$ cat src/rtl/instr_fetch_queue.sv
// Instruction prefetch queue: issues sequential fetches and buffers {pc, instr} pairs.
// Latency: request 1 cycle after issue decision; valid_o 1 cycle after ack (same cycle with FETCH_QUEUE_BYPASS_EN).
// Backpressure: decode stalls by holding deq_i low; no request is issued once the queue would fill.
module instr_fetch_queue #(
   parameter int          DEPTH    = 4,
   parameter logic [31:0] RESET_PC = 32'h0
) (
   input  logic                       clk_i,
   input  logic                       rst_i,
   input  logic                       start_i,
   output logic                       imem_req_o,
   output logic [31:0]                imem_addr_o,
   input  logic                       imem_ack_i,
   input  logic [31:0]                imem_instr_i,
   input  logic                       redirect_i,
   input  logic [31:0]                redirect_pc_i,
   input  logic                       deq_i,
   output logic                       valid_o,
   output logic [31:0]                instr_o,
   output logic [31:0]                pc_o,
   output logic [$clog2(DEPTH+1)-1:0] count_o
);

   localparam int PW = $clog2(DEPTH);
   localparam int CW = $clog2(DEPTH+1);

   typedef enum logic [1:0] {S_IDLE, S_WAIT, S_DROP} state_t;

   state_t          state_q, state_d;
   logic [31:0]     fetch_pc_q, fetch_pc_d;
   logic            req_q, req_d;
   logic [31:0]     addr_q, addr_d;
   logic [PW-1:0]   wr_q, wr_d, rd_q, rd_d;
   logic [CW-1:0]   cnt_q, cnt_d;
   logic [31:0]     pc_mem_q    [DEPTH];
   logic [31:0]     instr_mem_q [DEPTH];

   logic            ack_wait;   // response for a live request arrives this cycle
   logic            cont;       // enough room to keep fetching after this response
   logic            issue;
   logic            push;
   logic            pop;
   logic            bypass;

   assign ack_wait = (state_q == S_WAIT) && imem_ack_i && !redirect_i;
   // Same-cycle dequeue is deliberately not credited, so the check uses the current count.
   assign cont     = start_i && ((cnt_q + CW'(1)) < CW'(DEPTH));

   // State register
   always_ff @(posedge clk_i) begin
      if (!rst_i) state_q <= S_IDLE;
      else        state_q <= state_d;
   end

   // Next-state logic; redirect turns a live request into one whose response is dropped
   always_comb begin
      state_d = state_q;
      case (state_q)
         S_IDLE: begin
            if (!redirect_i && start_i && (cnt_q < CW'(DEPTH))) state_d = S_WAIT;
         end
         S_WAIT: begin
            if (imem_ack_i) begin
               if (redirect_i || !cont) state_d = S_IDLE;
            end else if (redirect_i) begin
               state_d = S_DROP;
            end
         end
         S_DROP: begin
            if (imem_ack_i) state_d = S_IDLE;
         end
         default: state_d = S_IDLE;
      endcase
   end

   // Output/datapath control: request issue, push/pop, pointer and pc updates
   always_comb begin
      issue = 1'b0;
      if (!redirect_i) begin
         if (state_q == S_IDLE) issue = start_i && (cnt_q < CW'(DEPTH));
         else if (ack_wait)     issue = cont;
      end

`ifdef FETCH_QUEUE_BYPASS_EN
      bypass = ack_wait && (cnt_q == '0);
      push   = ack_wait && !(bypass && deq_i);
`else
      bypass = 1'b0;
      push   = ack_wait;
`endif
      pop    = deq_i && (cnt_q != '0) && !redirect_i;

      req_d  = issue;
      addr_d = addr_q;
      if (issue) addr_d = (state_q == S_IDLE) ? fetch_pc_q : fetch_pc_q + 32'd4;

      fetch_pc_d = fetch_pc_q;
      if (redirect_i)    fetch_pc_d = {redirect_pc_i[31:2], 2'b00};
      else if (ack_wait) fetch_pc_d = fetch_pc_q + 32'd4;

      wr_d  = wr_q;
      rd_d  = rd_q;
      cnt_d = cnt_q;
      if (redirect_i) begin
         wr_d  = '0;
         rd_d  = '0;
         cnt_d = '0;
      end else begin
         if (push) wr_d = wr_q + PW'(1);
         if (pop)  rd_d = rd_q + PW'(1);
         cnt_d = cnt_q + CW'(push) - CW'(pop);
      end
   end

   // Control registers
   always_ff @(posedge clk_i) begin
      if (!rst_i) begin
         fetch_pc_q <= RESET_PC;
         req_q      <= 1'b0;
         addr_q     <= '0;
         wr_q       <= '0;
         rd_q       <= '0;
         cnt_q      <= '0;
      end else begin
         fetch_pc_q <= fetch_pc_d;
         req_q      <= req_d;
         addr_q     <= addr_d;
         wr_q       <= wr_d;
         rd_q       <= rd_d;
         cnt_q      <= cnt_d;
      end
   end

   // Circular entry storage; cleared on reset so the head reads zero
   always_ff @(posedge clk_i) begin
      if (!rst_i) begin
         for (int i = 0; i < DEPTH; i++) begin
            pc_mem_q[i]    <= '0;
            instr_mem_q[i] <= '0;
         end
      end else if (push) begin
         pc_mem_q[wr_q]    <= fetch_pc_q;
         instr_mem_q[wr_q] <= imem_instr_i;
      end
   end

   assign imem_req_o  = req_q;
   assign imem_addr_o = addr_q;
   assign count_o     = cnt_q;

   // Head presentation; bypass forwards the live response into an empty queue
   always_comb begin
      valid_o = (cnt_q != '0);
      instr_o = instr_mem_q[rd_q];
      pc_o    = pc_mem_q[rd_q];
      if (bypass) begin
         valid_o = 1'b1;
         instr_o = imem_instr_i;
         pc_o    = fetch_pc_q;
      end
   end

endmodule
$ cat config.mk
export PLATFORM = ihp-sg13g2
export DESIGN_NAME = instr_fetch_queue
export DESIGN_NICKNAME = d
export VERILOG_FILES = /design/src/rtl/instr_fetch_queue.sv
export SDC_FILE = /design/constraint.sdc
export NUM_CORES = 1
export LEC_CHECK = 0
export ABC_AREA = 1
export BUFFER_PORTS_ARGS = -buffer_cell sg13g2_buf_4
export CAP_MARGIN = 15
export CORE_MARGIN = 20
export CORE_UTILIZATION = 25
export CTS_BUF_LIST = sg13g2_buf_8
export DETAILED_ROUTE_END_ITERATION = 16
export GPL_TIMING_DRIVEN = 1
export PLACE_DENSITY = 0.39
export SETUP_SLACK_MARGIN = 0.02
export SYNTH_ARGS = -nofsm -noshare
export SYNTH_HDL_FRONTEND = slang
export SYNTH_SLANG_ARGS = --single-unit
export TNS_END_PERCENT = 20
$ cat constraint.sdc
create_clock -name clk_i -period 3.23 [get_ports clk_i]
set_input_delay 0.1615 -clock clk_i [delete_from_list [all_inputs] [get_ports clk_i]]
set_output_delay 0.1615 -clock clk_i [all_outputs]
set_load 0.02 [all_outputs]
==> results.cfg, run 1 <==
[route]
dr_wl_metal4_um = 574
drt_iter0_markers = 446
wirelength_mm = 69.8
avgRoutedWirePerCell_um = 29.6
wl_metal3_mm = 35.5
drcViolationCount = 0
wl_metal2_mm = 33.7
highest_layer = Metal4
first_pass_iters = 4
ant_nets = 0
vias_per_cell = 5.46
via_count = 12900

[placement]
dp_cells = 2305
routabilityCongestion = 0.507
dp_hpwl_mm = 54.6
io_buffers = 164

[hold_path]
hp-start = imem_instr_i[24]
hold_class = input port to register

[global_routing]
gr-total-overflow = 0
grt_pass1_vias = 14000
grt_max_degree = 9
grt_first_pass_wirelength_mm = 103
grt_util_all_layers_pct = 6.47
antenna_found_initial = 0

[cts]
cts_sinks = 320
cts_buffers = 49
ctsHtreeMaxLevel = 3
cts_resized = 0
clkTransAtPathRegs_ns = 0.04
cts_tree = built
cts_buffer_depth = 3
clock_latency_ns = 0.32
cts-root-buf = buf_8

[final_layout]
regArea_um2 = 15700
drive_gt1_share_pct = 9.83
fillCellCount = 7442
multiInputGateArea_um2 = 10400
antenna_cells = 0
fin_util_pct = 31.2
final_nets = 2431
fin_cells = 2359
syn_to_final_growth_pct = 22.8

[floorplan]
rows = 87
ios = 171
nWellTaps = 0
dieArea_um2 = 140000
core_area_um2 = 110000
die_h_um = 374
initial_utilization_pct = 25.4
fp.dieW_um = 374

[sta]
fin_worst_skew_ns = 0.0124
hold_viol = 0
clock.fmax_ghz = 0.340
finalCritPeriodShare_pct = 91.0
setup_violations = 0
slew_headroom_pct = 80.4
holdWs_ns = 0.0574
finalSetupTns_ns = 0
fin_crit_ns = 2.94
tightest_slew_ns = 0.492
drv_slew = 0
drv_fanout = 0
grt_setup_unrepaired = no

[power]
p_sw_mw = 1.38
powerDensity_nw_per_um2 = 237
p_int_mw = 6.70
p_leak_nw = 4810
p_clk_share_pct = 27.1
pwr-share-comb_pct = 5.4
vdd_drop_max_uv = 12000
p_sw_share_pct = 17.1
p_seq_share_pct = 67.5

[worst_setup_path]
arrival_ns = 3.15
crit_path_end_kind = register
worstPathRequired_ns = 3.44
crit_fanout = 4
slowest_delay_ns = 0.28
crit_type = register to register
crit_start = fetch_pc_q[3]
cpMostUsedCell = nor3_2
start_kind = register
regToRegStartpoint = fetch_pc_q[3]
crit_chain = nand2_2 > nor3_2 > nand4_1 > nor3_2 > nand4_1 > buf_2 > nor3_2 > nand4_1 > nor3_2 > nand3_1 > nor3_2 > nand3_1 > buf_4 > nor3_2 > nand2_2 > nand2_1 > nand3_1 > nand2_1 > nand2_1
slowest_stage = nand4_1

[synthesis]
synthTopCellsByArea = dfrbpq_1, nand2_1, o21ai_1
syn_inst = 1761
yosysTopAreaCell = dfrbpq_1
syn-mean-instance-area_um2 = 15.8
ys_seq_area_share_pct = 56.3
netlist_area_um2 = 27800
ys_ff_latch = 320
synthDistinctLibCells = 27
ys_warn_count = 1
synth_top_area_share_pct = 56.3

[status]
status = finished clean

[flow_run]
cap_viol_max_count = 0
[synth_stat cells, drive strengths merged]
master  number
nand2      394
dfrbpq     320
o21ai      237
a21oi      194
inv        156
buf        127
a22oi      107
nor2       107
mux2        43
xnor2       21
nor3        17
nand3       13
nand2b      10
and2         3
nand4        3
nand3b       2
nor2b        2
xor2         2
a221oi       1
tiehi        1
tielo        1
[through the flow]
step	instance area (um^2)	power, mW	setup WS [ns]
2_1_floorplan	30200	5.75	0.760
3_3_place_gp	33000	5.96	0.156
3_5_place_dp	33000	5.96	0.127
4_1_cts	34100	8.16	0.100
5_1_grt	34200	8.36	0.0789
6_report	34200	8.09	0.289
[area by class of cell]
type | instances | share of cell area [%]
tie | 324 | 6.88
sequential | 320 | 45.9
inverter | 156 | 2.50
clock buffer | 49 | 3.38
timing repair buffer | 354 | 11.1
multi-input combinational | 1156 | 30.3
[registers in the layout (all words and copies together) (netlist names), 2 cells and up, named ones only]
signal       flops
count_o          3
rd_q             2
wr_q             2
imem_addr_o     30
fetch_pc_q      30
state_q          2
pc_mem_q       120
instr_mem_q    128
[layout by cell type (no fill, tap or decap), types with 4 or more instances in the layout]
cell type,Yosys,routed
nand2_1,391,391
dfrbpq_1,320,320
tiehi,1,320
o21ai_1,237,237
a21oi_1,194,194
buf_1,125,183
buf_4,1,165
inv_1,153,153
a22oi_1,107,107
nor2_1,106,106
buf_8,0,49
mux2_1,43,43
xnor2_1,21,21
nand3_1,13,13
nor3_1,11,11
nand2b_1,10,10
nor3_2,6,6
buf_2,1,5
tielo,1,4
[layer usage]
layer	global-route usage, %	vias up
Metal2	13.8	5806
Metal4	0	0
Metal1	-	6976
Metal5	0	-
Metal3	12.2	89
[worst paths after layout]
check / slack, ns / to / cells after the start
hold reg to reg: 0.29 / instr_mem_q[0][6] / 2
setup / recovery: 0.29 / imem_addr_o[31] / 19
setup reg to reg: 0.29 / imem_addr_o[31] / 19
hold / removal: 0.06 / instr_mem_q[3][24] / 3
[cell families after synthesis]
family / Yosys count / share of synthesized area [%]
compound gates: 539 / 18.3
other cells: 2 / 0.0521
flops: 320 / 56.3
simple gates: 551 / 14.9
buf+inv: 283 / 6.41
mux: 43 / 2.80
xor+xnor: 23 / 1.20
[timing repair]
| item | 4_1_cts | 5_1_grt |
|---|---|---|
| setup endpoints to repair | 0 | 9 |
| setup buffers | 0 | 4 |
| hold endpoints to repair | 2 | 0 |
| hold buffers | 1 | 0 |
[critical path, delay by kind of cell, from the launching register on]
family / cells / cell delay [ns]
buffers and inverters: 2 / 0.23
AND/OR/NAND/NOR: 17 / 2.38
flip-flops: 1 / 0.23
[power groups by stage]
| stage | Sequential, mW | Combinational, mW | Clock, mW |
|---|---|---|---|
| finish | 5.46 | 0.436 | 2.19 |
| global route | 5.46 | 0.492 | 2.41 |
| CTS | 5.46 | 0.443 | 2.26 |
| detailed placement | 5.52 | 0.440 | 0 |
| global placement | 5.52 | 0.444 | 0 |
| floorplan | 5.52 | 0.230 | 0 |
No activity file was read; power rests on OpenSTA's default activity.
==> run 2, diff against run 1 <==
--- a/config.mk
+++ b/config.mk
@@ -5,8 +5,7 @@
 export SDC_FILE = /design/constraint.sdc
 export NUM_CORES = 1
 export LEC_CHECK = 0
-export ABC_AREA = 1
-export BUFFER_PORTS_ARGS = -buffer_cell sg13g2_buf_4
+export BUFFER_PORTS_ARGS = -buffer_cell sg13g2_buf_1
 export CAP_MARGIN = 15
 export CORE_MARGIN = 20
 export CORE_UTILIZATION = 25
@@ -14,6 +13,7 @@
 export DETAILED_ROUTE_END_ITERATION = 16
 export GPL_TIMING_DRIVEN = 1
 export PLACE_DENSITY = 0.39
+export REMOVE_ABC_BUFFERS = 1
 export SETUP_SLACK_MARGIN = 0.02
 export SYNTH_ARGS = -nofsm -noshare
 export SYNTH_HDL_FRONTEND = slang
==> run 2 against run 1 <==
Net effect:
- sequential share of layout area up 1.1 points
- wire length down 3.0%
- first-iteration DRC count shrank 24%
- non-clock buffer count decreased by 5
- clock skew grew 0.0040 ns
- design area decreased by 2.3%
- worst setup slack better by 0.77 ns
- critical path depth shrank 8
- critical path type is now input port to register
- largest power group unchanged
- highest routed layer is now Metal5
- worst hold slack worse by 0.016 ns
- combinational power fell by 24%
- synthesized cell count decreased by 9.4%
==> results.cfg, run 2 <==
[hold_path]
hp-start = redirect_pc_i[18]
hold_class = input port to register
holdPathStages = 3
hold_end = fetch_pc_q[18]

[cts]
cts_tree = built
cts_buffer_depth = 3
cts-root-buf = buf_8
cts_resized = 0
ctsHtreeMaxLevel = 3
cts_sinks = 320
cts_buffers = 50
clock_latency_ns = 0.33
clkTransAtPathRegs_ns = 0.03

[global_routing]
grt_util_all_layers_pct = 6.10
grt.busiest_layer = Metal2
grt_util_metal2_pct = 13.2
grt_max_degree = 9
metal3_usage_pct = 11.3
gr-total-overflow = 0
antenna_found_initial = 1
grt_pass1_vias = 12900
use_metal4_pct = 0
grt_first_pass_wirelength_mm = 98.7

[final_layout]
fin_cells = 2165
final_nets = 2226
postLayoutCellArea_um2 = 33400
antenna_cells = 0
largest_register_ffs = 128
syn_to_final_growth_pct = 16.7
drive_gt1_share_pct = 3.33
layout_commonest_cell = nand2_1
reg.largest.list = instr_mem_q (128), pc_mem_q (120)
final_cell_mix = nand2_1, buf_1, dfrbpq_1, tiehi, o21ai_1
regMostFlops = instr_mem_q

[floorplan]
rows = 88
nWellTaps = 0
fp.dieW_um = 378
die_h_um = 378
initial_utilization_pct = 25.5
dieArea_um2 = 143000
core_area_um2 = 112000
ios = 171

[route]
first_pass_iters = 4
via_count = 11900
wirelength_mm = 67.7
drt_iter0_markers = 337
wl_metal3_mm = 34.2
avgRoutedWirePerCell_um = 31.3
vias_per_cell = 5.51
ant_nets = 0
wl_metal2_mm = 33.1
dr_wl_metal4_um = 311
drcViolationCount = 0

[synthesis]
syn-mean-instance-area_um2 = 17.9
synthTopCellsByCount = nand2_1, dfrbpq_1, o21ai_1
yosysTopAreaCell = dfrbpq_1
synthDistinctLibCells = 35
synth_most_common_cell = nand2_1
synth-main-ff-cell = dfrbpq_1
ys_warn_count = 1
synth_top_area_share_pct = 54.8
ys_seq_area_share_pct = 54.8
ys_ff_latch = 320
netlist_area_um2 = 28600
synthTopCellsByArea = dfrbpq_1, nand2_1, mux4_1
syn_inst = 1596

[placement]
dp_cells = 2089
dp_hpwl_mm = 52.0
io_buffers = 164
dpl_cell_area_um2 = 31800
routabilityCongestion = 0.517

[status]
status = finished clean

[worst_setup_path]
worst-r2r-setup-slack_ns = 1.10
crit_path_end_kind = register
crit_type = input port to register
arrival_ns = 2.36
worstPathRequired_ns = 3.41
crit_fanout = 8
r2r_cells = 9
regToRegStartpoint = state_q[1]
start_kind = input port
r2r-end = imem_addr_o[2]

[sta]
finalSetupTns_ns = 0
setup_violations = 0
clock.fmax_ghz = 0.460
fin_worst_skew_ns = 0.0164
drv_slew = 0
tightest_slew_ns = 0.481
hold_viol = 0
slew_headroom_pct = 80.8
finalCritPeriodShare_pct = 67.3
grt_setup_unrepaired = no
fin_crit_ns = 2.17
drv_fanout = 0

[power]
powerDensity_nw_per_um2 = 246
vdd_drop_max_uv = 8080
p_leak_nw = 5040

[flow_run]
cap_viol_max_count = 0
run 2: cell types whose count changed in the layout (fill, tap and decap cells not counted), sizes merged, moves of 20 or more:
cell   delta
a21oi   -152
a22oi    -41
mux2     -42
mux4     +62
nand2    -57
nand3    +26
nand4    +20
nor2     -72
xor2     +36
run 2: metal layers:
metal	share of wire, %	vias to the layer above
Metal3	51	64
Metal1	-	6464
Metal5	0.010	-
Metal4	0.46	2
Metal2	49	5392
run 2: repair_timing:
item / in CTS / in global routing
hold buffers: 12 / 3
setup buffers: 0 / 0
hold endpoints to repair: 14 / 3
run 2: layout make-up:
type                       count  area [um^2]
tie                          324         2350
multi-input combinational    971        10600
inverter                     140          762
sequential                   320        15700
fill                        7524        79000
clock buffer                  58         1370
clock inverter                 3         20.0
timing repair buffer         349         2680
run 2: worst max path at each step:
stage / startpoint / endpoint / slack (ns) / depth (start not counted)
5_1_grt: state_q[1] / imem_addr_o[2] / 0.82 / 9
4_1_cts: imem_ack_i / imem_addr_o[2] / 1.05 / 11
3_3_place_gp: rst_i / instr_mem_q[1][5] / 0.90 / 8
2_1_floorplan: state_q[1] / instr_mem_q[0][0] / -1.93 / 5
6_report: imem_ack_i / imem_addr_o[2] / 1.06 / 11
3_5_place_dp: rst_i / instr_mem_q[1][16] / 0.89 / 8
run 2: where the power goes:
| group | total [mW] | internal, mW | switching (mW) |
|---|---|---|---|
| Sequential | 5.46 | 5.42 | 0.0357 |
| Combinational | 0.333 | 0.0956 | 0.237 |
| Clock | 2.42 | 1.32 | 1.09 |
run 2: cell families after synthesis:
| family | synth area share [%] |
|---|---|
| and+or+nand+nor | 14.2 |
| AOI/OAI and AO/OA | 11.3 |
| DFF | 54.8 |
| buffers and inverters | 8.32 |
| muxes | 8.32 |
| xor gates and xnor gates | 3.09 |
| other | 0.0507 |
run 2: critical path: stages:
cell and delay [ns]:
dlygate4sd3_1 0.35, buf_1 0.11, nand3b_1 0.27, buf_1 0.23, buf_1 0.20, nor2_1 0.11, a21o_1 0.22, buf_1 0.20
buf_1 0.26, nand3_1 0.14, a21oi_1 0.11
run 2: through the flow:
stage	util, %	total power [mW]	hold WS, ns	setup WS, ns
detailed placement	28.3	5.84	0.284	0.891
finish	29.7	8.21	0.0414	1.06
global placement	28.3	5.84	0.281	0.896
global route	29.7	8.47	0.000740	0.818
CTS	29.7	8.28	0.000631	1.05
floorplan	-	5.66	0.220	-1.93
==> run 3, diff against run 2 <==
--- a/config.mk
+++ b/config.mk
@@ -12,7 +12,7 @@
 export CTS_BUF_LIST = sg13g2_buf_8
 export DETAILED_ROUTE_END_ITERATION = 16
 export GPL_TIMING_DRIVEN = 1
-export PLACE_DENSITY = 0.39
+export PLACE_DENSITY = 0.4
 export REMOVE_ABC_BUFFERS = 1
 export SETUP_SLACK_MARGIN = 0.02
 export SYNTH_ARGS = -nofsm -noshare
==> constraint.sdc (replaced) <==
create_clock -name clk_i -period 1.95 [get_ports clk_i]
set_input_delay 0.0975 -clock clk_i [delete_from_list [all_inputs] [get_ports clk_i]]
set_output_delay 0.0975 -clock clk_i [all_outputs]
set_load 0.02 [all_outputs]
==> run 3 against run 2 <==
Net effect:
- via count increased by 2.4%
- non-clock buffer count up 86
- register-to-register slack got worse by 0.88 ns
- critical path depth decreased by 2
- sequential power rose by 65%
- critical path type is now register to register
- largest cell class unchanged
- largest power group unchanged
==> results.cfg, run 3 (synthesized netlist as in run 2, its figures left out) <==
[final_layout]
largest_register_ffs = 128
fillCellCount = 7509
regMostFlops = instr_mem_q
postLayoutCellArea_um2 = 34700
final_cell_mix = nand2_1, buf_1, dfrbpq_1, tiehi, o21ai_1
reg.largest.list = instr_mem_q (128), pc_mem_q (120)
layout_commonest_cell = nand2_1
syn_to_final_growth_pct = 21.1
drive_gt1_share_pct = 5.24
final_nets = 2312
antenna_cells = 0

[power]
powerDensity_nw_per_um2 = 394
p_leak_nw = 4980
p_seq_share_pct = 66.1
p_clk_share_pct = 29.2
p_sw_mw = 2.30
p_sw_share_pct = 16.8
pwr-share-comb_pct = 4.7
p_int_mw = 11.4
finalPower_mw = 13.7
vdd_drop_max_uv = 4660

[global_routing]
antenna_found_initial = 0
metal3_usage_pct = 11.7
grt_util_all_layers_pct = 6.36
grt_first_pass_wirelength_mm = 103
grt_pass1_vias = 13300
grt_max_degree = 9
gr-total-overflow = 0
grt_util_metal2_pct = 13.8
use_metal4_pct = 0.0265
grt.busiest_layer = Metal2

[worst_setup_path]
r2r-end = imem_addr_o[15]
crit_path_end_kind = register
start_kind = register
worst-r2r-setup-slack_ns = 0.22
crit_start = state_q[1]
regToRegStartpoint = state_q[1]
crit_chain = nand3b_1 > buf_4 > buf_1 > nor2_1 > a21oi_1 > buf_4 > buf_1 > nand3_1 > o21ai_1
crit_type = register to register
r2r_cells = 9
crit_fanout = 8
endpoint = imem_addr_o[15]
arrival_ns = 1.91
slowest_stage = a21oi_1
worstPathRequired_ns = 2.14
slowest_delay_ns = 0.30

[floorplan]
dieArea_um2 = 143000
ios = 171
nWellTaps = 0
rows = 88
initial_utilization_pct = 25.5
core_area_um2 = 112000
fp.dieW_um = 378
die_h_um = 378

[status]
status = finished clean

[sta]
fin_worst_skew_ns = 0.0158
holdWs_ns = 0.0421
grt_setup_unrepaired = no
drv_fanout = 0
drv_slew = 0
tightest_slew_ns = 0.461
setup_violations = 0
hold_viol = 0
finalSetupTns_ns = 0
slew_headroom_pct = 81.6
clock.fmax_ghz = 0.580
fin_crit_ns = 1.73
finalCritPeriodShare_pct = 88.5

[cts]
cts_buffer_depth = 3
ctsHtreeMaxLevel = 3
clock_latency_ns = 0.33
clkTransAtPathRegs_ns = 0.04
cts_resized = 0
cts_sinks = 320
cts_tree = built
cts-root-buf = buf_8
cts_buffers = 50

[route]
wirelength_mm = 70.1
drcViolationCount = 0
ant_nets = 0
avgRoutedWirePerCell_um = 31.1
vias_per_cell = 5.41
first_pass_iters = 4
drt_iter0_markers = 362
via_count = 12200

[placement]
dpl_cell_area_um2 = 32400
routabilityCongestion = 0.517
io_buffers = 164
dp_hpwl_mm = 53.7

[hold_path]
hold_class = input port to register

[flow_run]
cap_viol_max_count = 0
==> run 3: cell types whose count changed in the layout (fill, tap and decap cells not counted), sizes merged <==
cell	before	now
buf	392	440
inv	143	147
dlygate4sd3	15	52
==> run 3: stage by stage <==
stage	instances	setup slack (ns)	util, %
global placement	2134	0.158	28.8
detailed placement	2134	0.140	28.8
floorplan	1755	-3.21	-
CTS	2248	0.0986	30.8
finish	2254	0.225	30.8
global route	2254	0.0645	30.8
==> run 3: repair_timing <==
item	in CTS	in global routing
setup buffers	0	4
hold buffers	50	2
hold endpoints to repair	146	2
setup endpoints to repair	0	58
==> run 3: layout make-up <==
type,instances,area [um^2],share of cell area (%)
Clock buffer,57,1340,3.88
Tie cell,324,2350,6.78
Clock inverter,7,39.9,0.115
Timing Repair Buffer,435,3950,11.4
Multi-Input combinational cell,971,10600,30.4
Sequential cell,320,15700,45.2
Inverter,140,762,2.20
==> run 3: power by group through the flow <==
stage                     Combinational [mW]  Sequential [mW]  Clock, mW
after detailed placement               0.583             9.12          0
final                                  0.643             9.02       3.99
after CTS                              0.649             9.02       4.11
after global routing                   0.730             9.02       4.35
after floorplan                        0.230             9.15          0
after global placement                 0.583             9.12          0
==> run 3: routing by layer <==
metal / routed length [um] / vias up
Metal3: 35000 / 83
Metal1: - / 6631
Metal2: 34700 / 5489
Metal4: 367 / 2
Metal5: 12 / -
==> run 3: critical path, delay by kind of cell, from the launching register on <==
kind	cells	cell delay (ns)
AO/OA/AOI/OAI	2	0.36
buffers and inverters	4	0.67
flip-flops	1	0.24
AND/OR/NAND/NOR	3	0.31
==> run 3: how the worst min path moves through the flow <==
stage | startpoint | end | slack, ns | cells after the start
2_1_floorplan | imem_ack_i | state_q[1] | 0.16 | 1
3_3_place_gp | pc_mem_q[2][16] | pc_mem_q[2][16] | 0.28 | 2
3_5_place_dp | imem_addr_o[4] | imem_addr_o[4] | 0.28 | 2
4_1_cts | redirect_pc_i[16] | fetch_pc_q[16] | 0.005 | 3
5_1_grt | redirect_pc_i[4] | fetch_pc_q[4] | 0.002 | 4
6_report | redirect_pc_i[29] | fetch_pc_q[29] | 0.04 | 3
